<file path="config.mk">
export PLATFORM = ihp-sg13g2
export DESIGN_NAME = seg7_scan_driver
export DESIGN_NICKNAME = d
export VERILOG_FILES = /design/src/rtl/seg7_scan_driver_pkg.sv /design/src/rtl/seg7_scan_driver_hex_to_7seg.sv /design/src/rtl/seg7_scan_driver.sv
export SDC_FILE = /design/constraint.sdc
export NUM_CORES = 1
export LEC_CHECK = 0
export BUFFER_PORTS_ARGS = -buffer_cell sg13g2_buf_4
export CORE_MARGIN = 20
export CORE_UTILIZATION = 50
export DETAILED_ROUTE_END_ITERATION = 12
export PLACE_DENSITY = 0.72
export SLEW_MARGIN = 0
export SYNTH_ARGS = -nofsm -noshare
export SYNTH_HDL_FRONTEND = slang
export SYNTH_SLANG_ARGS = --single-unit
</file>
<file path="constraint.sdc">
create_clock -name clk -period 1.4 [get_ports clk]
set_clock_uncertainty 0.05 [all_clocks]
set_input_delay 0.28 -clock clk [delete_from_list [all_inputs] [get_ports clk]]
set_output_delay 0.28 -clock clk [all_outputs]
set_load 0.1 [all_outputs]
</file>
<file path="src/rtl/seg7_scan_driver_pkg.sv">
// rtl/seg7_scan_driver_pkg.sv - shared segment constants and scan-state encoding
package seg7_scan_driver_pkg;

  // Segment patterns, bit order {g,f,e,d,c,b,a}, active-low
  localparam logic [6:0] SEG_0 = 7'b1000000;
  localparam logic [6:0] SEG_1 = 7'b1111001;
  localparam logic [6:0] SEG_2 = 7'b0100100;
  localparam logic [6:0] SEG_3 = 7'b0110000;
  localparam logic [6:0] SEG_4 = 7'b0011001;
  localparam logic [6:0] SEG_5 = 7'b0010010;
  localparam logic [6:0] SEG_6 = 7'b0000010;
  localparam logic [6:0] SEG_7 = 7'b1111000;
  localparam logic [6:0] SEG_8 = 7'b0000000;
  localparam logic [6:0] SEG_9 = 7'b0010000;
  localparam logic [6:0] SEG_A = 7'b0001000;
  localparam logic [6:0] SEG_B = 7'b0000011;
  localparam logic [6:0] SEG_C = 7'b1000110;
  localparam logic [6:0] SEG_D = 7'b0100001;
  localparam logic [6:0] SEG_E = 7'b0000110;
  localparam logic [6:0] SEG_F = 7'b0001110;

  localparam logic [3:0] ANODE_OFF = 4'b1111;
  localparam logic [6:0] SEG_OFF   = 7'b1111111;

  typedef enum logic [1:0] {
    OFF   = 2'd0,
    GUARD = 2'd1,
    SHOW  = 2'd2
  } scan_state_t;

endpackage

</file>
<file path="src/rtl/seg7_scan_driver_hex_to_7seg.sv">
// rtl/seg7_scan_driver_hex_to_7seg.sv - combinational hex nibble to active-low segment decode
module hex_to_7seg
  import seg7_scan_driver_pkg::*;
(
  input  logic [3:0] nibble,
  output logic [6:0] seg
);

  // Pure lookup; every nibble value maps to a glyph
  always_comb begin
    seg = SEG_OFF;
    case (nibble)
      4'h0: seg = SEG_0;
      4'h1: seg = SEG_1;
      4'h2: seg = SEG_2;
      4'h3: seg = SEG_3;
      4'h4: seg = SEG_4;
      4'h5: seg = SEG_5;
      4'h6: seg = SEG_6;
      4'h7: seg = SEG_7;
      4'h8: seg = SEG_8;
      4'h9: seg = SEG_9;
      4'hA: seg = SEG_A;
      4'hB: seg = SEG_B;
      4'hC: seg = SEG_C;
      4'hD: seg = SEG_D;
      4'hE: seg = SEG_E;
      4'hF: seg = SEG_F;
      default: seg = SEG_OFF;
    endcase
  end

endmodule

</file>
<file path="src/rtl/seg7_scan_driver.sv">
// rtl/seg7_scan_driver.sv - 4-digit multiplexed common-anode seven-segment scan driver
module seg7_scan_driver
  import seg7_scan_driver_pkg::*;
#(
  parameter int CLK_FREQ   = 100_000_000,
  parameter int REFRESH_HZ = 1000,
  parameter int GUARD_CYC  = 16
) (
  input  logic        clk,
  input  logic        reset,
  input  logic [15:0] data_in,
  input  logic [3:0]  dp_in,
  input  logic [3:0]  blank_in,
  output logic [3:0]  anode_n,
  output logic [6:0]  cathode_n,
  output logic        dp_n
);

  localparam int DIV   = CLK_FREQ / REFRESH_HZ;
  localparam int CNT_W = (DIV > 1) ? $clog2(DIV) : 1;
  localparam int GRD_W = (GUARD_CYC > 1) ? $clog2(GUARD_CYC) : 1;

  localparam logic [CNT_W-1:0] CNT_LAST  = CNT_W'(DIV - 1);
  localparam logic [GRD_W-1:0] GRD_LOAD  = GRD_W'(GUARD_CYC - 1);

  logic [CNT_W-1:0] div_cnt;
  logic             tick;
  logic [GRD_W-1:0] guard_cnt;
  scan_state_t      state;
  scan_state_t      state_next;
  logic             enter_guard;
  logic             enter_show;
  logic [1:0]       idx;
  logic [1:0]       idx_next;
  logic [3:0]       nibble;
  logic             dp_lat;
  logic             blank_lat;
  logic [6:0]       seg;

  assign tick = (div_cnt == CNT_LAST);

  hex_to_7seg u_dec (
    .nibble (nibble),
    .seg    (seg)
  );

  // Free-running refresh divider, one-cycle tick at terminal count
  always_ff @(posedge clk or posedge reset) begin
    if (reset) begin
      div_cnt <= '0;
    end else if (tick) begin
      div_cnt <= '0;
    end else begin
      div_cnt <= div_cnt + 1'b1;
    end
  end

  // Scan state register
  always_ff @(posedge clk or posedge reset) begin
    if (reset) begin
      state <= OFF;
    end else begin
      state <= state_next;
    end
  end

  // Next-state logic; the digit advances only when leaving SHOW
  always_comb begin
    state_next  = state;
    enter_guard = 1'b0;
    enter_show  = 1'b0;
    idx_next    = (state == SHOW) ? idx + 2'd1 : idx;
    case (state)
      OFF: begin
        if (tick) begin
          state_next  = GUARD;
          enter_guard = 1'b1;
        end
      end
      GUARD: begin
        if (guard_cnt == '0) begin
          state_next = SHOW;
          enter_show = 1'b1;
        end
      end
      SHOW: begin
        if (tick) begin
          state_next  = GUARD;
          enter_guard = 1'b1;
        end
      end
      default: state_next = OFF;
    endcase
  end

  // Digit latch and guard countdown; inputs are captured only on guard entry
  always_ff @(posedge clk or posedge reset) begin
    if (reset) begin
      idx       <= 2'd0;
      nibble    <= 4'h0;
      dp_lat    <= 1'b0;
      blank_lat <= 1'b0;
      guard_cnt <= '0;
    end else if (enter_guard) begin
      idx       <= idx_next;
      nibble    <= data_in[{idx_next, 2'b00} +: 4];
      dp_lat    <= dp_in[idx_next];
      blank_lat <= blank_in[idx_next];
      guard_cnt <= GRD_LOAD;
    end else if (state == GUARD && guard_cnt != '0) begin
      guard_cnt <= guard_cnt - 1'b1;
    end
  end

  // Registered drive: all-off through the guard, then the latched digit
  always_ff @(posedge clk or posedge reset) begin
    if (reset) begin
      anode_n   <= ANODE_OFF;
      cathode_n <= SEG_OFF;
      dp_n      <= 1'b1;
    end else if (enter_guard) begin
      anode_n   <= ANODE_OFF;
      cathode_n <= SEG_OFF;
      dp_n      <= 1'b1;
    end else if (enter_show) begin
      anode_n   <= blank_lat ? ANODE_OFF : ~(4'b0001 << idx);
      cathode_n <= seg;
      dp_n      <= ~dp_lat;
    end
  end

endmodule
</file>
<file path="ihp-sg13g2_excerpts/config.mk">
# Some lines of ihp-sg13g2/config.mk
# A value set with ?= is a default, which the design's own settings replace.
export DONT_USE_CELLS += \
sg13g2_lgcp_1 \
sg13g2_sighold \
sg13g2_slgcp_1 \
sg13g2_dfrbp_2
export MIN_ROUTING_LAYER    ?= Metal2
export MAX_ROUTING_LAYER    ?= Metal5
</file>
<file path="ihp-sg13g2_excerpts/tech.lef">
# Some lines of ihp-sg13g2/lef/sg13g2_tech.lef
LAYER Metal2
  TYPE ROUTING ;
  DIRECTION VERTICAL ;
  PITCH 0.48 ;
  WIDTH 0.20 ;
END Metal2
LAYER Metal3
  TYPE ROUTING ;
  DIRECTION HORIZONTAL ;
  PITCH 0.42 ;
  WIDTH 0.20 ;
END Metal3
LAYER Metal4
  TYPE ROUTING ;
  DIRECTION VERTICAL ;
  PITCH 0.48 ;
  WIDTH 0.20 ;
END Metal4
LAYER Metal5
  TYPE ROUTING ;
  DIRECTION HORIZONTAL ;
  PITCH 0.42 ;
  WIDTH 0.20 ;
END Metal5
# Some lines of ihp-sg13g2/lef/sg13g2_stdcell.lef
SITE CoreSite
  CLASS CORE ;
  SIZE 0.48 BY 3.78 ;
END CoreSite
</file>
<file path="ihp-sg13g2_excerpts/setRC.tcl">
# Some lines of ihp-sg13g2/setRC.tcl
# kohm/um and pF/um, for estimates until the routed wires are extracted.
set_layer_rc -layer Metal2 -resistance 2.53519E-03 -capacitance 1.69121E-04
set_layer_rc -layer Metal3 -resistance 1.54329E-03 -capacitance 1.82832E-04
set_layer_rc -layer Metal4 -resistance 6.31424E-04 -capacitance 1.66454E-04
set_layer_rc -layer Metal5 -resistance 6.84051E-04 -capacitance 8.57431E-05
set_wire_rc -signal -resistance 2.07259E-03 -capacitance 1.73072E-04
set_wire_rc -clock -resistance 2.48603E-03 -capacitance 1.44812E-04
</file>
<file path="ihp-sg13g2_excerpts/cells.lib">
/* An excerpt, not the whole library; the values are those that the flow read. It holds, for a
   selection of cell families, the type with the most total area after synthesis. It also covers
   part of the worst setup path after synthesis. Delay tables are given for some arcs of that path,
   cut to the rows and columns near its slews and loads. Of an arc's conditions, only those that set
   its delay on the path are kept. Other cells, attributes and tables are omitted. */
/* ihp-sg13g2/lib/sg13g2_stdcell_typ_1p20V_25C.lib */
library (sg13g2_stdcell_typ_1p20V_25C) {
  delay_model : table_lookup;
  capacitive_load_unit (1,pf);
  leakage_power_unit : "1pW";
  time_unit : "1ns";
  voltage_unit : "1V";
  input_threshold_pct_fall : 50;
  input_threshold_pct_rise : 50;
  nom_temperature : 25;
  nom_voltage : 1.2;
  output_threshold_pct_fall : 50;
  output_threshold_pct_rise : 50;
  slew_lower_threshold_pct_fall : 20;
  slew_lower_threshold_pct_rise : 20;
  slew_upper_threshold_pct_fall : 80;
  slew_upper_threshold_pct_rise : 80;
  operating_conditions (sg13g2_stdcell_typ_1p20V_25C) {
    process : 1;
    temperature : 25;
    voltage : 1.2;
  }
  lu_table_template (TIMING_DELAY_7x7ds1) {
    variable_1 : input_net_transition;
    variable_2 : total_output_net_capacitance;
  }
  cell (sg13g2_a21oi_1) {
    area : 9.072;
    cell_leakage_power : 114.477;
    pin (Y) {
      direction : "output";
      function : "!((A1*A2)+B1)";
    }
    pin (A1) {
      direction : "input";
      capacitance : 0.00301392;
    }
    pin (A2) {
      direction : "input";
      capacitance : 0.00304949;
    }
    pin (B1) {
      direction : "input";
      capacitance : 0.00287829;
    }
  }
  cell (sg13g2_and4_2) {
    area : 16.3296;
    pin (X) {
      direction : "output";
      function : "(A*B*C*D)";
      timing () {
        related_pin : "B";
        timing_sense : positive_unate;
        timing_type : combinational;
        cell_rise (TIMING_DELAY_7x7ds1) {
          index_1 ("0.0186, 0.0966");
          index_2 ("0.001, 0.0468, 0.078");
          values ( \
            "0.155848, 0.25536, 0.30266", \
            "0.186775, 0.286222, 0.333966" \
          );
        }
      }
    }
    pin (A) {
      direction : "input";
      capacitance : 0.00237367;
    }
    pin (B) {
      direction : "input";
      capacitance : 0.00249258;
    }
    pin (C) {
      direction : "input";
      capacitance : 0.00249039;
    }
    pin (D) {
      direction : "input";
      capacitance : 0.0024971;
    }
  }
  cell (sg13g2_dfrbpq_1) {
    area : 48.9888;
    cell_leakage_power : 510.516;
    pin (Q) {
      direction : "output";
      function : "IQ";
      timing () {
        related_pin : "CLK";
        timing_sense : non_unate;
        timing_type : rising_edge;
        cell_rise (TIMING_DELAY_7x7ds1) {
          index_1 ("0.0186, 0.0966, 0.174");
          index_2 ("0.001, 0.0234, 0.039");
          values ( \
            "0.156312, 0.221556, 0.264872", \
            "0.193883, 0.259702, 0.303134", \
            "0.219552, 0.28525, 0.328671" \
          );
        }
      }
    }
    pin (CLK) {
      direction : "input";
      capacitance : 0.00276968;
    }
    pin (D) {
      direction : "input";
      capacitance : 0.00141962;
    }
    pin (RESET_B) {
      direction : "input";
      capacitance : 0.00508666;
    }
    ff (IQ,IQN) {
      clear : "RESET_B'";
      clocked_on : "CLK";
      next_state : "D";
    }
  }
  cell (sg13g2_mux2_1) {
    area : 18.144;
    pin (X) {
      direction : "output";
      function : "(!S*A0)+(S*A1)";
      timing () {
        related_pin : "S";
        timing_sense : negative_unate;
        timing_type : combinational;
        when : "(A0 * !A1)";
        cell_fall (TIMING_DELAY_7x7ds1) {
          index_1 ("0.0186, 0.0966");
          index_2 ("0.001, 0.0234, 0.039");
          values ( \
            "0.138607, 0.204684, 0.240811", \
            "0.171992, 0.237997, 0.274246" \
          );
        }
      }
    }
    pin (A0) {
      direction : "input";
      capacitance : 0.00278055;
    }
    pin (A1) {
      direction : "input";
      capacitance : 0.00288461;
    }
    pin (S) {
      direction : "input";
      capacitance : 0.00505031;
    }
  }
  cell (sg13g2_nand3_1) {
    area : 9.072;
    pin (Y) {
      direction : "output";
      function : "!(A*B*C)";
      timing () {
        related_pin : "C";
        timing_sense : negative_unate;
        timing_type : combinational;
        cell_fall (TIMING_DELAY_7x7ds1) {
          index_1 ("0.0186, 0.0966, 0.174");
          index_2 ("0.001, 0.0234, 0.039");
          values ( \
            "0.0571511, 0.192513, 0.285443", \
            "0.0828929, 0.223763, 0.317191", \
            "0.099889, 0.250183, 0.344842" \
          );
        }
      }
    }
    pin (A) {
      direction : "input";
      capacitance : 0.00287977;
    }
    pin (B) {
      direction : "input";
      capacitance : 0.00300949;
    }
    pin (C) {
      direction : "input";
      capacitance : 0.00297917;
    }
  }
  cell (sg13g2_nor2_2) {
    area : 10.8864;
    pin (Y) {
      direction : "output";
      function : "!(A+B)";
      timing () {
        related_pin : "B";
        timing_sense : negative_unate;
        timing_type : combinational;
        cell_rise (TIMING_DELAY_7x7ds1) {
          index_1 ("0.0186, 0.0966, 0.174");
          index_2 ("0.001, 0.0234, 0.039");
          values ( \
            "0.0310609, 0.0993172, 0.144975", \
            "0.0515849, 0.133242, 0.179925", \
            "0.062146, 0.161613, 0.212425" \
          );
        }
      }
    }
    pin (A) {
      direction : "input";
      capacitance : 0.00580332;
    }
    pin (B) {
      direction : "input";
      capacitance : 0.00560432;
    }
  }
  cell (sg13g2_nor3_1) {
    area : 9.072;
    cell_leakage_power : 95.0841;
    pin (Y) {
      direction : "output";
      function : "!(A+B+C)";
    }
    pin (A) {
      direction : "input";
      capacitance : 0.00301098;
    }
    pin (B) {
      direction : "input";
      capacitance : 0.00302226;
    }
    pin (C) {
      direction : "input";
      capacitance : 0.00289876;
    }
  }
  cell (sg13g2_o21ai_1) {
    area : 9.072;
    cell_leakage_power : 126.64;
    pin (Y) {
      direction : "output";
      function : "!((A1+A2)*B1)";
    }
    pin (A1) {
      direction : "input";
      capacitance : 0.00337155;
    }
    pin (A2) {
      direction : "input";
      capacitance : 0.0033406;
    }
    pin (B1) {
      direction : "input";
      capacitance : 0.00320963;
    }
  }
  cell (sg13g2_xnor2_1) {
    area : 14.5152;
    cell_leakage_power : 194.767;
    pin (Y) {
      direction : "output";
      function : "!(A^B)";
    }
    pin (A) {
      direction : "input";
      capacitance : 0.00562179;
    }
    pin (B) {
      direction : "input";
      capacitance : 0.00508831;
    }
  }
}
</file>
; The excerpt's cells in the synthesized netlist
[synth_cell_usage]
columns = cell, n, area_um2
row1 = dfrbpq_1, 43, 2106.5
row2 = nor3_1, 44, 399.2
row3 = o21ai_1, 26, 235.9
row4 = xnor2_1, 12, 174.2
row5 = a21oi_1, 16, 145.2
row6 = mux2_1, 8, 145.2
row7 = nand3_1, 7, 63.5
row8 = and4_2, 2, 32.7
row9 = nor2_2, 1, 10.9
row10 = other types (22), 140, 1219.2
row11 = total, 299, 4532.3

; Slew, load and delay along the worst setup path after synthesis
; No wires, ideal clock.
[synth_launch]
kind = register to register
launch_clk_at_ns = 0.0000
[synth_path_arcs]
columns = cell, pins, edge_in_out, input_slew_ns, fanout, load_cap_pF, arc_delay_ns, out_arrival_ns
row1 = dfrbpq_1, CLK->Q, rise->rise, 0.0000, 5, 0.0169, 0.1935, 0.1935
row2 = and4_2, B->X, rise->rise, 0.0781, 4, 0.0135, 0.2065, 0.4000
row3 = and4_2, B->X, rise->rise, 0.0626, 5, 0.0176, 0.2094, 0.6094
row4 = nand3_1, C->Y, rise->fall, 0.0707, 2, 0.0105, 0.1335, 0.7428
row5 = nor2_2, B->Y, fall->rise, 0.1139, 1, 0.0051, 0.0696, 0.8125
row6 = mux2_1, S->X, rise->fall, 0.0561, 1, 0.0014, 0.1559, 0.9684
[synth_path_end]
t_arrival_ns = 0.9684
required_time_ns = 1.2283
path_slack_ns = 0.2599

==> metrics.md <==
| Metric | Value |
|---|---|
| Initial Utilization | between 50% and 60% |
| Clk root buf | buf_4 |
| Initial antenna violation count | 0 |
| Unique masters post-synth | 31 |
| Minimum clock period | around 1.3 ns |
| Remaining Overflow, GRT | 0 |
| WL final | about 8000 um |
| Yosys reg bits | 43 |
| Layout area overhead | 17.2% |
| Seq/Total Area, Yosys | between 40% and 50% |
| R2R cell count | 5 |
| Worst R2R Setup Slack | 0.1 ns |
| CTS tree | done |
| # nets final | ~390 |
| Worst hold path cell count | 2 |
| Critical Path Slowest Stage Cell | dfrbpq_1 |
| CP startpoint kind | flop |
| Worst Hold End | nibble[3] |
| Drt drc | 0 |
| Gr busiest metal | Metal2 |
| CTS-repair resized insts | 0 |
| Syn avg cell area | roughly 15 sq um |
| Final ANT Viol Nets | 0 |
| Power Dens Cells | 417 nW/um^2 |
| Die X | ~140 um |
| Core area | around 8600 sq um |
| Relative slew slack | between 90% and 100% |
| Setup TNS | 0 ns |
| Clock Path Buffers | 2 |
| Critical Path RT | 1.44 ns |
| Metal2 Usage GRT | roughly 17% |
| Post-Synthesis Cell Area | about 4500 sq um |
| Via count | around 2100 |
| Clk Latency, worst-skew pair | 0.22 ns |
| Fin crit share | about 93% |
| FP Rows | 24 |
| Filler cells | 469 |
| Maximum clock rate | around 770 MHz |
| RSZ-0062 raised after global routing | false |
| CTS Buf Count | 9 |
| CP top delay family | simple AND/OR/NAND/NOR gates |
| 1st-pass router iterations | 4 |
| Lkg Pwr | around 230 nW |
| Final Hold Viols | 0 |
| Synth top area cells | dfrbpq_1, nor3_1, o21ai_1 |
| First DRT Iteration DRCs | around 150 |
| GR Util Metal4 | 0% |
| HPWL after DPL | roughly 6300 um |
| Max stage delay on crit path | around 0.23 ns |
| Max_cap viols | 0 |
| RR Startpoint | div_cnt[0] |
| Share of cells above drive strength 1 | between 10% and 20% |
| Avg WL per Cell | roughly 21 um |
| Synth top area share | 46.5% |
| First-pass GRT wire length | 12800 um |
| Gr usage total | slightly above 6% |
| Largest net degree at the start of global routing | 9 |
| Tapcell Cnt | 0 |
| YS warnings | 1 |
| VDD IR max | around 6.9 mV |
| Arr. time, crit path | about 1.4 ns |
| Crit path cell chain | and4_2 > nand4_1 > nand3b_1 > buf_1 > o21ai_1 |
| Final Util | about 62% |
| Worst hold start | nibble[3] |
| Max-fanout violation count | 0 |
| Die extent in y | between 100 and 150 um |
| Placer Congestion | between 0.4 and 0.5 |
| Slew Limit Fails | 0 |
| Worst path bufs/invs | 1 |
| Stages on worst setup path | 5 |
| Hold/Removal Path Class | flop to flop |
| Vias in the first global route | ~2100 |
| Port Buffers | 37 |
| Clock Sinks | 43 |
| Pin slew with the least headroom to its limit | ~0.22 ns |
| Crit path max fanout | 8 |
| Total nets after synthesis | 325 |
| Routing usage on Metal3 | a little under a tenth |
| # diodes | 0 |
| H-tree depth | 3 |
| DR vias/cell | 5.79 |
| Count leader, synth | nor3_1 |
| Synth area leader | dfrbpq_1 |
| Io pins | 38 |
| Most used DFF post-synth | dfrbpq_1 |
| Die area | 18300 sq um |
| Crit end category | flop |
| Syn Inst Count | approximately 300 |
| Reg2reg end | nibble[1] |
| Most frequent cells after synthesis | nor3_1, dfrbpq_1, nor2_1, o21ai_1, inv_1 |
| Status | completed |
| Setup Viol. Count Final | 0 |
| Crit Path Class | flop to flop |
| Clock transition at path regs | 0.04 ns |
## cell families after synthesis
kind of cell | count (synthesis) | share of synthesized area (%)
simple gates | 139 | 27.2
buf+inv | 44 | 7.49
mux | 8 | 3.20
compound gates | 47 | 9.85
flops | 43 | 46.5
xor+xnor | 18 | 5.76
## layer usage
layer,share of wire (%),wire (um)
Metal2,57,4420
Metal3,41,3210
Metal4,2.4,189
Metal5,0,0
## power breakdown
group	total, mW	internal (mW)	switching, mW
sequential	1.62	1.62	0
clock	0.513	0.247	0.266
combinational	0.0814	0.0470	0.0343
## worst reg2reg max path: stages (launching register included)
cell      delay, ns
dfrbpq_1       0.23
and4_2         0.23
nand4_1        0.18
nand3b_1       0.22
buf_1          0.18
o21ai_1        0.10
## placed cells by master (no fill, tap or decap), types with 3 or more instances in the layout
master | Yosys | layout
nor2_1 | 31 | 31
inv_1 | 23 | 28
a21oi_1 | 16 | 16
mux2_1 | 8 | 8
nor2b_1 | 7 | 7
dfrbpq_1 | 43 | 43
xnor2_1 | 12 | 12
xor2_1 | 6 | 6
and2_1 | 8 | 8
nand2b_1 | 5 | 5
and3_1 | 3 | 3
buf_2 | 4 | 4
o21ai_1 | 26 | 26
buf_1 | 12 | 36
nand2_1 | 19 | 19
nor3_1 | 44 | 44
nor4_1 | 4 | 4
nand3_1 | 7 | 7
buf_4 | 3 | 46
## worst max path at each step
stage / start / end / slack [ns]
2_1_floorplan: reset / anode_n[0] / 0.11
3_3_place_gp: div_cnt[0] / cathode_n[3] / 0.14
3_5_place_dp: div_cnt[0] / cathode_n[1] / 0.11
4_1_cts: div_cnt[0] / cathode_n[2] / 0.09
5_1_grt: div_cnt[0] / cathode_n[2] / 0.003
6_report: div_cnt[0] / nibble[1] / 0.1
## through the flow
| step | worst slack, ns | area (sq um) | hold WS [ns] | power [mW] | instances |
|---|---|---|---|---|---|
| 2_1_floorplan | 0.112 | 4530 | 0.209 | 1.67 | 299 |
| 3_3_place_gp | 0.135 | 5120 | 0.224 | 1.72 | 350 |
| 3_5_place_dp | 0.107 | 5120 | 0.233 | 1.72 | 350 |
| 4_1_cts | 0.0919 | 5270 | 0.245 | 2.23 | 364 |
| 5_1_grt | 0.00294 | 5310 | 0.260 | 2.28 | 369 |
| 6_report | 0.0980 | 5310 | 0.243 | 2.21 | 369 |
## cell type report
type / instances / area, sq um / area share (%)
repair buffers: 77 / 835 / 15.7
flip-flops and latches: 43 / 2110 / 39.7
inverters: 23 / 125 / 2.36
multi-input cells: 212 / 2090 / 39.3
clock buffers: 9 / 131 / 2.46
clock inverters: 5 / 27.2 / 0.512
## sequential cells by signal, summed over array words and instances, names as in the netlist
register / count
div_cnt: 17
state: 2
idx: 2
cathode_n: 7
dp_n: 1
blank_lat: 1
nibble: 4
dp_lat: 1
guard_cnt: 4
anode_n: 4
## what timing repair did
item                                   CTS  global route
hold buffers                             0             0
endpoints found under the hold margin    0             0
setup endpoints to repair                0             8
setup buffers                            0             5
Power figures use the tool's default switching activity.
